`config.mk`:
```
export PLATFORM = asap7
export DESIGN_NAME = bytelink_mem_target_flat
export DESIGN_NICKNAME = d
export VERILOG_FILES = /design/src/rtl/bytelink_mem_target_if.sv /design/src/rtl/bytelink_mem_target.sv /design/src/flat_wrapper.sv
export SDC_FILE = /design/constraint.sdc
export NUM_CORES = 1
export LEC_CHECK = 0
export ABC_CLOCK_PERIOD_IN_PS = 383
export BUFFER_PORTS_ARGS = -buffer_cell BUFx4_ASAP7_75t_R
export CORE_ASPECT_RATIO = 1.25
export CORE_MARGIN = 2.5
export CORE_UTILIZATION = 60
export CORNER = BC
export DETAILED_ROUTE_END_ITERATION = 8
export PLACE_DENSITY = 0.95
export SLEW_MARGIN = 20
export SYNTH_ARGS = -nofsm -noshare
export SYNTH_HDL_FRONTEND = slang
export SYNTH_SLANG_ARGS = --single-unit
```
`constraint.sdc`:
```
# times in ps, capacitances in fF
create_clock -name clk -period 383 [get_ports clk]
set_input_delay 57.45 -clock clk [delete_from_list [all_inputs] [get_ports clk]]
set_output_delay 57.45 -clock clk [all_outputs]
set_load 2 [all_outputs]
```
`src/rtl/bytelink_mem_target_if.sv`:
```
// Purpose: link and memory-port signal bundle for bytelink_mem_target.
// Latency: none, wires only.
// Backpressure: the link side has none; the memory side stalls through mem_ready.
interface bytelink_mem_target_if #(
    parameter int ADDR_W = 32
);
    // Byte-serial link from the CPU-side handler
    logic              lk_start;
    logic              lk_rw;
    logic [7:0]        lk_addr;
    logic [7:0]        lk_wdata;
    logic [7:0]        lk_rdata;
    logic              lk_rvalid;
    logic              lk_err;
    logic              lk_overrun;

    // Single-beat local memory port
    logic [ADDR_W-1:0] mem_addr;
    logic [31:0]       mem_wdata;
    logic              mem_we;
    logic              mem_re;
    logic [31:0]       mem_rdata;
    logic              mem_ready;

    // Environment view: CPU link handler plus SRAM/peripheral decode
    modport master (
        output lk_start, lk_rw, lk_addr, lk_wdata, mem_rdata, mem_ready,
        input  lk_rdata, lk_rvalid, lk_err, lk_overrun,
        input  mem_addr, mem_wdata, mem_we, mem_re
    );

    // Target view: the memory-side endpoint itself
    modport slave (
        input  lk_start, lk_rw, lk_addr, lk_wdata, mem_rdata, mem_ready,
        output lk_rdata, lk_rvalid, lk_err, lk_overrun,
        output mem_addr, mem_wdata, mem_we, mem_re
    );
endinterface

```
`src/rtl/bytelink_mem_target.sv`:
```
// Purpose: memory-side endpoint of the byte-serial link; gathers a 4-beat request, does one memory access, returns 4 response bytes.
// Latency: request at S+4, first response byte at R+1 (min 5 cycles after beat 0, 9-cycle frame); optional timeout via BYTELINK_TIMEOUT_EN.
// Backpressure: none toward the link (early lk_start is dropped and flagged in sticky lk_overrun); memory stalls via mem_ready.
module bytelink_mem_target #(
    parameter int ADDR_W         = 32,
    parameter int TIMEOUT_CYCLES = 255
) (
    input  logic                  clk,
    input  logic                  rst_n,
    bytelink_mem_target_if.slave  bus
);

    // Elaboration-time parameter sanity
    if (ADDR_W < 1 || ADDR_W > 32) begin : g_bad_addr_w
        $error("bytelink_mem_target: ADDR_W must be 1..32");
    end
    if (TIMEOUT_CYCLES < 1 || TIMEOUT_CYCLES > 65535) begin : g_bad_timeout
        $error("bytelink_mem_target: TIMEOUT_CYCLES must be 1..65535");
    end

    typedef enum logic [1:0] {
        IDLE    = 2'd0,
        COLLECT = 2'd1,
        MEM     = 2'd2,
        RESP    = 2'd3
    } state_t;

    // Everything captured from the link for one request
    typedef struct packed {
        logic        rw;
        logic [31:0] addr;
        logic [31:0] wdata;
    } frame_t;

    state_t      state_q;
    state_t      state_nxt;
    logic [1:0]  beat_q;        // beat index in COLLECT (1..3) and RESP (0..3)
    frame_t      frame_q;
    logic [23:0] resp_sh_q;     // response bytes 1..3 still to be sent
    logic [7:0]  lk_rdata_q;
    logic        lk_rvalid_q;
    logic        lk_overrun_q;
    logic        mem_we_q;
    logic        mem_re_q;

    logic        done;          // MEM finishes this cycle (ready or timeout)
    logic        timeout;
    logic        cap_en;
    logic [1:0]  cap_idx;
    logic        mem_we_nxt;
    logic        mem_re_nxt;
    logic        rvalid_nxt;
    logic [31:0] resp_word;

`ifdef BYTELINK_TIMEOUT_EN
    localparam logic [15:0] TMO_LAST = 16'(TIMEOUT_CYCLES - 1);

    logic [15:0] tmo_cnt_q;
    logic        lk_err_q;

    // Cycles spent in MEM; zero whenever outside MEM so every entry starts at 0
    always_ff @(posedge clk or negedge rst_n) begin
        if (!rst_n) begin
            tmo_cnt_q <= 16'd0;
        end else if (state_q != MEM) begin
            tmo_cnt_q <= 16'd0;
        end else begin
            tmo_cnt_q <= tmo_cnt_q + 16'd1;
        end
    end

    // Give up only on the last permitted cycle if memory still is not ready
    assign timeout = (state_q == MEM) && !bus.mem_ready && (tmo_cnt_q == TMO_LAST);

    // Error flag follows the response it belongs to and clears as RESP ends
    always_ff @(posedge clk or negedge rst_n) begin
        if (!rst_n) begin
            lk_err_q <= 1'b0;
        end else if (done) begin
            lk_err_q <= timeout;
        end else if (state_q == RESP && state_nxt != RESP) begin
            lk_err_q <= 1'b0;
        end
    end

    assign bus.lk_err = lk_err_q;
`else
    assign timeout    = 1'b0;
    assign bus.lk_err = 1'b0;
`endif

    // State register
    always_ff @(posedge clk or negedge rst_n) begin
        if (!rst_n) begin
            state_q <= IDLE;
        end else begin
            state_q <= state_nxt;
        end
    end

    // Next-state logic; lk_start only matters in IDLE
    always_comb begin
        state_nxt = state_q;
        case (state_q)
            IDLE:    if (bus.lk_start)    state_nxt = COLLECT;
            COLLECT: if (beat_q == 2'd3)  state_nxt = MEM;
            MEM:     if (done)            state_nxt = RESP;
            RESP:    if (beat_q == 2'd3)  state_nxt = IDLE;
            default:                      state_nxt = IDLE;
        endcase
    end

    // FSM outputs: capture strobes, completion, and next values of registered outputs
    always_comb begin
        done    = 1'b0;
        cap_en  = 1'b0;
        cap_idx = beat_q;
        case (state_q)
            IDLE: begin
                cap_en  = bus.lk_start;
                cap_idx = 2'd0;
            end
            COLLECT: cap_en = 1'b1;
            MEM:     done   = bus.mem_ready || timeout;
            default: ;
        endcase
        mem_we_nxt = (state_nxt == MEM) &&  frame_q.rw;
        mem_re_nxt = (state_nxt == MEM) && !frame_q.rw;
        rvalid_nxt = (state_nxt == RESP);
    end

    // Word returned to the link: all ones on timeout, zero for writes, else read data
    always_comb begin
        resp_word = 32'h0000_0000;
        if (timeout) begin
            resp_word = 32'hFFFF_FFFF;
        end else if (!frame_q.rw) begin
            resp_word = bus.mem_rdata;
        end
    end

    // Beat counter: 1..3 through COLLECT, 0..3 through RESP, held at 0 in MEM
    always_ff @(posedge clk or negedge rst_n) begin
        if (!rst_n) begin
            beat_q <= 2'd0;
        end else if (state_q == IDLE) begin
            beat_q <= bus.lk_start ? 2'd1 : 2'd0;
        end else if (state_q == COLLECT || state_q == RESP) begin
            beat_q <= beat_q + 2'd1;
        end
    end

    // Byte lane capture, LSB first; rw is taken only on the start beat
    always_ff @(posedge clk or negedge rst_n) begin
        if (!rst_n) begin
            frame_q <= '0;
        end else if (cap_en) begin
            frame_q.addr[{cap_idx, 3'b000} +: 8]  <= bus.lk_addr;
            frame_q.wdata[{cap_idx, 3'b000} +: 8] <= bus.lk_wdata;
            if (state_q == IDLE) begin
                frame_q.rw <= bus.lk_rw;
            end
        end
    end

    // Memory request strobes are registered so they rise at S+4 and drop at R+1
    always_ff @(posedge clk or negedge rst_n) begin
        if (!rst_n) begin
            mem_we_q <= 1'b0;
            mem_re_q <= 1'b0;
        end else begin
            mem_we_q <= mem_we_nxt;
            mem_re_q <= mem_re_nxt;
        end
    end

    // Response serializer: byte 0 loads on completion, the rest shift out one per beat
    always_ff @(posedge clk or negedge rst_n) begin
        if (!rst_n) begin
            lk_rdata_q  <= 8'h00;
            resp_sh_q   <= 24'h00_0000;
            lk_rvalid_q <= 1'b0;
        end else begin
            lk_rvalid_q <= rvalid_nxt;
            if (done) begin
                lk_rdata_q <= resp_word[7:0];
                resp_sh_q  <= resp_word[31:8];
            end else if (state_q == RESP) begin
                lk_rdata_q <= (state_nxt == RESP) ? resp_sh_q[7:0] : 8'h00;
                resp_sh_q  <= {8'h00, resp_sh_q[23:8]};
            end
        end
    end

    // Sticky flag for a frame start that arrived while busy
    always_ff @(posedge clk or negedge rst_n) begin
        if (!rst_n) begin
            lk_overrun_q <= 1'b0;
        end else if (bus.lk_start && state_q != IDLE) begin
            lk_overrun_q <= 1'b1;
        end
    end

    assign bus.lk_rdata   = lk_rdata_q;
    assign bus.lk_rvalid  = lk_rvalid_q;
    assign bus.lk_overrun = lk_overrun_q;
    assign bus.mem_we     = mem_we_q;
    assign bus.mem_re     = mem_re_q;
    assign bus.mem_addr   = frame_q.addr[ADDR_W-1:0];
    assign bus.mem_wdata  = frame_q.wdata;

endmodule

```
`src/flat_wrapper.sv`:
```
// flat-port wrapper written by rule: the top's interface ports become plain ports
module bytelink_mem_target_flat 
#(
    parameter int ADDR_W         = 32,
    parameter int TIMEOUT_CYCLES = 255
)
  (clk, rst_n, bus_lk_start, bus_lk_rw, bus_lk_addr, bus_lk_wdata, bus_mem_rdata, bus_mem_ready, bus_lk_rdata, bus_lk_rvalid, bus_lk_err, bus_lk_overrun, bus_mem_addr, bus_mem_wdata, bus_mem_we, bus_mem_re);
  bytelink_mem_target_if #(.ADDR_W(ADDR_W)) bus_i ();
  input  logic clk;
  input  logic rst_n;
  input wire logic [$bits(bus_i.lk_start)-1:0] bus_lk_start;
  input wire logic [$bits(bus_i.lk_rw)-1:0] bus_lk_rw;
  input wire logic [$bits(bus_i.lk_addr)-1:0] bus_lk_addr;
  input wire logic [$bits(bus_i.lk_wdata)-1:0] bus_lk_wdata;
  input wire logic [$bits(bus_i.mem_rdata)-1:0] bus_mem_rdata;
  input wire logic [$bits(bus_i.mem_ready)-1:0] bus_mem_ready;
  output wire logic [$bits(bus_i.lk_rdata)-1:0] bus_lk_rdata;
  output wire logic [$bits(bus_i.lk_rvalid)-1:0] bus_lk_rvalid;
  output wire logic [$bits(bus_i.lk_err)-1:0] bus_lk_err;
  output wire logic [$bits(bus_i.lk_overrun)-1:0] bus_lk_overrun;
  output wire logic [$bits(bus_i.mem_addr)-1:0] bus_mem_addr;
  output wire logic [$bits(bus_i.mem_wdata)-1:0] bus_mem_wdata;
  output wire logic [$bits(bus_i.mem_we)-1:0] bus_mem_we;
  output wire logic [$bits(bus_i.mem_re)-1:0] bus_mem_re;
  assign bus_i.lk_start = bus_lk_start;
  assign bus_i.lk_rw = bus_lk_rw;
  assign bus_i.lk_addr = bus_lk_addr;
  assign bus_i.lk_wdata = bus_lk_wdata;
  assign bus_i.mem_rdata = bus_mem_rdata;
  assign bus_i.mem_ready = bus_mem_ready;
  assign bus_lk_rdata = bus_i.lk_rdata;
  assign bus_lk_rvalid = bus_i.lk_rvalid;
  assign bus_lk_err = bus_i.lk_err;
  assign bus_lk_overrun = bus_i.lk_overrun;
  assign bus_mem_addr = bus_i.mem_addr;
  assign bus_mem_wdata = bus_i.mem_wdata;
  assign bus_mem_we = bus_i.mem_we;
  assign bus_mem_re = bus_i.mem_re;
  bytelink_mem_target #(.ADDR_W(ADDR_W), .TIMEOUT_CYCLES(TIMEOUT_CYCLES)) u_core (.clk(clk), .rst_n(rst_n), .bus(bus_i));
endmodule
```
==> results.cfg, run 1 <==
[clocking]
ctsHoldBuffers = 0
cts_tree = done
postCtsSetupBuffers = 0
clock_sinks = 105
cts-resized-gates = 0
htree_num_levels = 3
root_buffer = BUFx4
numCtsBuffers = 9
clkLatencyLatePin_ps = 50
cts.path.max_buffers = 2
cts.clk_slew.worst_paths_ps = 23

[cells_and_area]
layout.area.seq_um2 = 39.8
multi_input_comb_area_um2 = 23.8
syn2layout_area_growth_pct = 19.3
fin_nets = 753
drive_gt1_share_pct = 30.4
fillers = 566
n_antenna_cell = 0

[timing]
setup_viol = 0
slew_viol_final = 0
worst_slack_ps = 128
period_share_pct = 66.6
timing.setup.tns_ps = 0
hold_viol = 0
period_needed_ps = 255
grt_setup_unrepaired = false
fin_skew_ps = 3.64
fmax_mhz = 3920
worstMarginPinSlew_ps = 273
max_slew_margin_pct = 14.6

[routing]
drt-m2-wl_um = 534
wire_per_inst_um = 2.14
antenna_left = 0
drt_iter0_markers = 255
route.m3.wl_um = 866
wl_m4_um = 216
drc = 0
route.vias.total = 5155
avgViaCountPerCell = 6.48
drtPass1Iterations = 3
wl_um = 1700

[run_status]
outcome = finished, final reports clean

[critical_path]
r2r_start = u_core.state_q[1]
reg2reg_to = u_core.resp_sh_q[5]
startpoint = u_core.state_q[1]
r2r_cells = 4
ff2ff_setup_slack_ps = 128
critical_path.endpoint = u_core.resp_sh_q[5]
crit_required_ps = 419
crit_type = reg2reg
critPathLaunchType = flop
arrival_ps = 291
crit_path_end_kind = flop
cp_max_fo = 26

[synth]
ys_ff_latch = 105
synth_compound_area_share_pct = 17.7
syn_avg_cell_area_um2 = 0.138
synth_top_area_share_pct = 52.3
synthTopCellsByArea = DFFASRHQNx1 (52%), BUFx2 (7.5%), AO21x1 (6.7%), INVx1 (6.0%), NOR2x1 (4.4%)
synth-async-reset-ratio_pct = 100
synth_area_leader_cell = DFFASRHQNx1
synth_warnings = 1
synthesis.instances = 550
synth_comb_area_leader = compound AO/OA/AOI/OAI gates
synth_cell_types = 29
syn_area_um2 = 76.2
synthTopCellsByCount = DFFASRHQNx1 (105), INVx1 (104), BUFx2 (78)
synth-main-ff-cell = DFFASRHQNx1
synthSimpleGateAreaFrac_pct = 13.4
synth_fa_ha_area_share_pct = 0
synth_most_common_cell = DFFASRHQNx1
yosysSeqAreaShare_pct = 52.3
synth_xor_area_share_pct = 0.211

[worst_hold_path]
worst_hold_path_type = in2async

[pwr]
p_int_uw = 1330
clockPowerShare_pct = 11.1
leakage_uw = 0.0402
powerDensity_nw_per_um2 = 23600
pwr-share-comb_pct = 50.1
power_switching_uw = 815
peakVddDrop_mv = 7.31
p_sw_share_pct = 38.0
seqPwrFrac_pct = 38.8

[floorplanning]
io_pins = 130
core_area_um2 = 121
die_height_um = 17.6
die_area_um2 = 265
rows = 45
die_width_um = 15.1
start_util_pct = 62.7

[placement]
pre_cts_ws_ps = 138
gp_congestion = 0.573
port-buffer-count = 128
dpl.hpwl_um = 1340

[grt]
track_usage_pct = 7.69
grt_max_degree = 106
grt_overflow_total = 0
grt_pass1_vias = 4803
grt_pass1_wl_um = 2610

[run]
cap_viol_max_count = 0
==> power groups by stage <==
stage	Clock (uW)	Sequential (uW)	Combinational (uW)
floorplan	0	799	931
global placement	0	838	1060
detailed placement	0	844	1080
CTS	236	831	1080
global route	247	843	1120
finish	237	832	1070
==> state kept, by name, summed over array words and instances (netlist names), 2 cells and up <==
register              flops
u_core.bus.mem_wdata     32
u_core.state_q            2
u_core.bus.mem_addr      32
u_core.beat_q             2
u_core.resp_sh_q         24
u_core.bus.lk_rdata       8
==> layout make-up <==
type | count | share of cell area (%)
tie | 106 | 5.10
clock buffer | 11 | 1.46
tap | 90 | 2.89
sequential | 105 | 43.8
timing repair buffer | 130 | 14.6
multi-input combinational | 241 | 26.2
inverter | 107 | 5.23
clock inverter | 5 | 0.722
==> routing by layer <==
metal | vias up | GRT usage [%] | share of wire [%]
M5 | 4 | 2.55 | 5.0
M6 | 0 | 0 | 0
M2 | 2784 | 15.0 | 31
M4 | 74 | 3.50 | 13
M7 | - | 0 | 0
M1 | 1894 | - | -
M3 | 399 | 16.3 | 51
==> kinds of logic after synthesis <==
group | after synthesis
AO/OA/AOI/OAI | 131
buffers and inverters | 202
flip-flops | 105
AND/OR/NAND/NOR | 109
XOR/XNOR | 1
other | 2
==> metrics by stage <==
stage / util, % / std cells / total power (uW) / hold WS [ps] / area, um2
after detailed placement: 73.2 / 779 / 1920 / 38.6 / 88.9
after CTS: 74.9 / 795 / 2150 / 23.3 / 90.9
after global routing: 74.9 / 795 / 2210 / 22.0 / 90.9
after global placement: 73.2 / 779 / 1890 / 38.4 / 88.9
after floorplan: - / 654 / 1730 / 37.2 / 80.7
final: 74.9 / 795 / 2140 / 14.1 / 90.9
==> how the worst min path moves through the flow <==
stage / startpoint / end / slack, ps / depth (start not counted)
after CTS: bus_lk_rw / u_core.frame_q[64] / 23 / 2
after global routing: bus_lk_rw / u_core.frame_q[64] / 22 / 2
final: rst_n / u_core.bus.mem_wdata[11] / 14 / 1
after global placement: u_core.bus.lk_rdata[2] / u_core.bus.lk_rdata[2] / 38 / 1
after floorplan: u_core.resp_sh_q[10] / u_core.resp_sh_q[10] / 37 / 1
after detailed placement: u_core.bus.lk_rdata[7] / u_core.bus.lk_rdata[7] / 39 / 1
==> cells in the final DEF (no fill, tap or decap), drive strengths merged <==
cell,synthesis,routed
BUF,95,141
INV,107,111
DFFASRHQN,105,105
TIEHI,1,105
AO21,68,68
NOR2,38,38
AND3,19,19
AND2,18,18
OA211,18,18
OR5,17,17
AOI21,16,16
OA21,13,13
NAND2,12,12
AOI22,8,8
AO32,8,8
OR3,2,2
AND4,2,2
XNOR2,1,1
OR4,1,1
TIELO,1,1
CKINVDC,0,1
==> worst max-delay path: stages, from the launching register on <==
cell and delay [ps]:
DFFASRHQNx1 95, INVx2 28, AND3x1 54, OA211x2 44
AOI21x1 10
Power figures use the tool's default switching activity.
==> run 2: changes to the inputs <==
- ABC_CLOCK_PERIOD_IN_PS: 383 -> 230
- CORE_UTILIZATION: 60 -> 50
- PLACE_DENSITY: 0.95 -> 0.89
- clock period: 383 -> 230 ps (I/O delays scaled with it)
==> run 2 against run 1 <==
Total power grew 68%. Global-route usage shrank 0.93 points. Largest power group unchanged. Setup slack lost 110 ps. Register-to-register slack lost 110 ps. Routed wire length grew 2.5%. Count of clock-buffer cells in the layout shrank 1. Critical path depth is the same. Sequential power grew 62%. Utilization shrank 12 points.
==> results.cfg, run 2 (same netlist as run 1, synthesis figures left out) <==
[timing]
grt_setup_unrepaired = false
period_needed_ps = 211
timing.setup.tns_ps = 0
max_slew_margin_pct = 57.5
period_share_pct = 91.7
fin_skew_ps = 4.51
worstMarginPinSlew_ps = 136
hold_viol = 0
fmax_mhz = 4740
slew_viol_final = 0
setup_viol = 0

[clocking]
clock_sinks = 105
postCtsSetupBuffers = 0
htree_num_levels = 3
cts.clk_slew.worst_paths_ps = 26
clkLatencyLatePin_ps = 51
root_buffer = BUFx4
cts.path.max_buffers = 2
cts_tree = done
numCtsBuffers = 9

[worst_hold_path]
hold-path-cell-count = 2
worst_hold_path_type = in2reg

[routing]
drtPass1Iterations = 4
drc = 0
route.vias.total = 5222
antenna_left = 0
drt_iter0_markers = 191
wl_um = 1750
wire_per_inst_um = 2.11
avgViaCountPerCell = 6.30

[floorplanning]
start_util_pct = 51.5
core_area_um2 = 148
die_height_um = 18.8
io_pins = 130
die_area_um2 = 301
rows = 50
die_width_um = 16.0

[pwr]
power_switching_uw = 1370
powerDensity_nw_per_um2 = 38500
p_int_uw = 2220
power.total_uw = 3590
peakVddDrop_mv = 16.4
seqPwrFrac_pct = 37.6
clockPowerShare_pct = 10.7
leakage_uw = 0.0418
p_sw_share_pct = 38.2
pwr-share-comb_pct = 51.7

[grt]
grt_pass1_vias = 4807
grt_max_degree = 61
grt_pass1_wl_um = 2620
grt_overflow_total = 0
track_usage_pct = 6.75

[placement]
gp_congestion = 0.545
dpl.hpwl_um = 1350
port-buffer-count = 128

[critical_path]
slowest_stage = DFFASRHQNx1
r2r_cells = 4
crit_path_end_kind = flop
worstPathCellList = INVx4 -> OA21x2 -> OA211x2 -> AOI21x1
critPathLaunchType = flop
cp_max_fo = 25
max_stage_delay_ps = 78
crit_type = reg2reg
arrival_ps = 248
crit_required_ps = 267

[run]
cap_viol_max_count = 0

[cells_and_area]
post-route-util_pct = 63.0
multi_input_comb_area_um2 = 23.8
drive_gt1_share_pct = 32.6
n_antenna_cell = 0
fin_nets = 777
fillers = 734
layout.area.seq_um2 = 39.8
syn2layout_area_growth_pct = 22.4
layout_commonest_cell = BUFx4
final_cell_mix = BUFx4 (137), DFFASRHQNx1 (105), TIEHIx1 (105), INVx1 (104), AO21x1 (58)

[run_status]
outcome = finished, final reports clean
## run 2: worst max-delay path, delay by kind of cell (launching register included)
family | cells | cell delay [ps]
DFF | 1 | 78
buffers and inverters | 1 | 24
AOI/OAI and AO/OA | 3 | 91
## run 2: cell type report
class	count	share of cell area (%)
clock buffer	10	1.17
clock inverter	6	0.891
inverter	107	5.10
multi-input combinational	241	25.6
sequential	105	42.7
tap	100	3.13
tie	106	4.97
timing repair buffer	154	16.5
## run 2: power by group through the flow
stage	clock network (uW)	logic [uW]	registers, uW
after floorplan	0	1550	1330
after global placement	0	1830	1360
after detailed placement	0	1860	1370
after CTS	388	1870	1350
after global routing	407	1950	1370
final	386	1860	1350
## run 2: worst paths after layout
kind                       slack [ps]                   start                       end
min reg2reg                        39  u_core.bus.lk_rdata[5]    u_core.bus.lk_rdata[5]
min in group asynchronous           2                   rst_n   u_core.bus.mem_wdata[3]
max in group asynchronous         135                   rst_n   u_core.bus.mem_addr[26]
max                                19       u_core.state_q[0]      u_core.resp_sh_q[14]
min                                 1         bus_lk_wdata[4]  u_core.bus.mem_wdata[20]
max reg2reg                        19       u_core.state_q[0]      u_core.resp_sh_q[14]
## run 2: through the flow
| step | instance area (um2) | hold slack [ps] | worst slack [ps] | std cells |
|---|---|---|---|---|
| 5_1_grt | 93.2 | -0.196 | 13.7 | 829 |
| 3_3_place_gp | 90.3 | 38.3 | 31.1 | 799 |
| 6_report | 93.2 | 1.09 | 19.2 | 829 |
| 2_1_floorplan | 80.7 | 17.6 | 54.1 | 654 |
| 4_1_cts | 92.3 | 1.02 | 21.1 | 816 |
| 3_5_place_dp | 90.3 | 38.7 | 25.3 | 799 |
## run 2: what timing repair did
action,CTS,global route
hold endpoints to repair,1,19
hold buffers,1,13
endpoints found under the setup margin,0,0
resized for setup,0,0
## run 2: metal layers
layer | vias to the layer above | wire [um] | track usage (%)
M1 | 1942 | - | -
M2 | 2758 | 554 | 13.4
M3 | 439 | 870 | 14.0
M4 | 77 | 222 | 3.17
M5 | 4 | 99 | 2.40
M6 | 2 | 0 | 0
M7 | - | 0 | 0
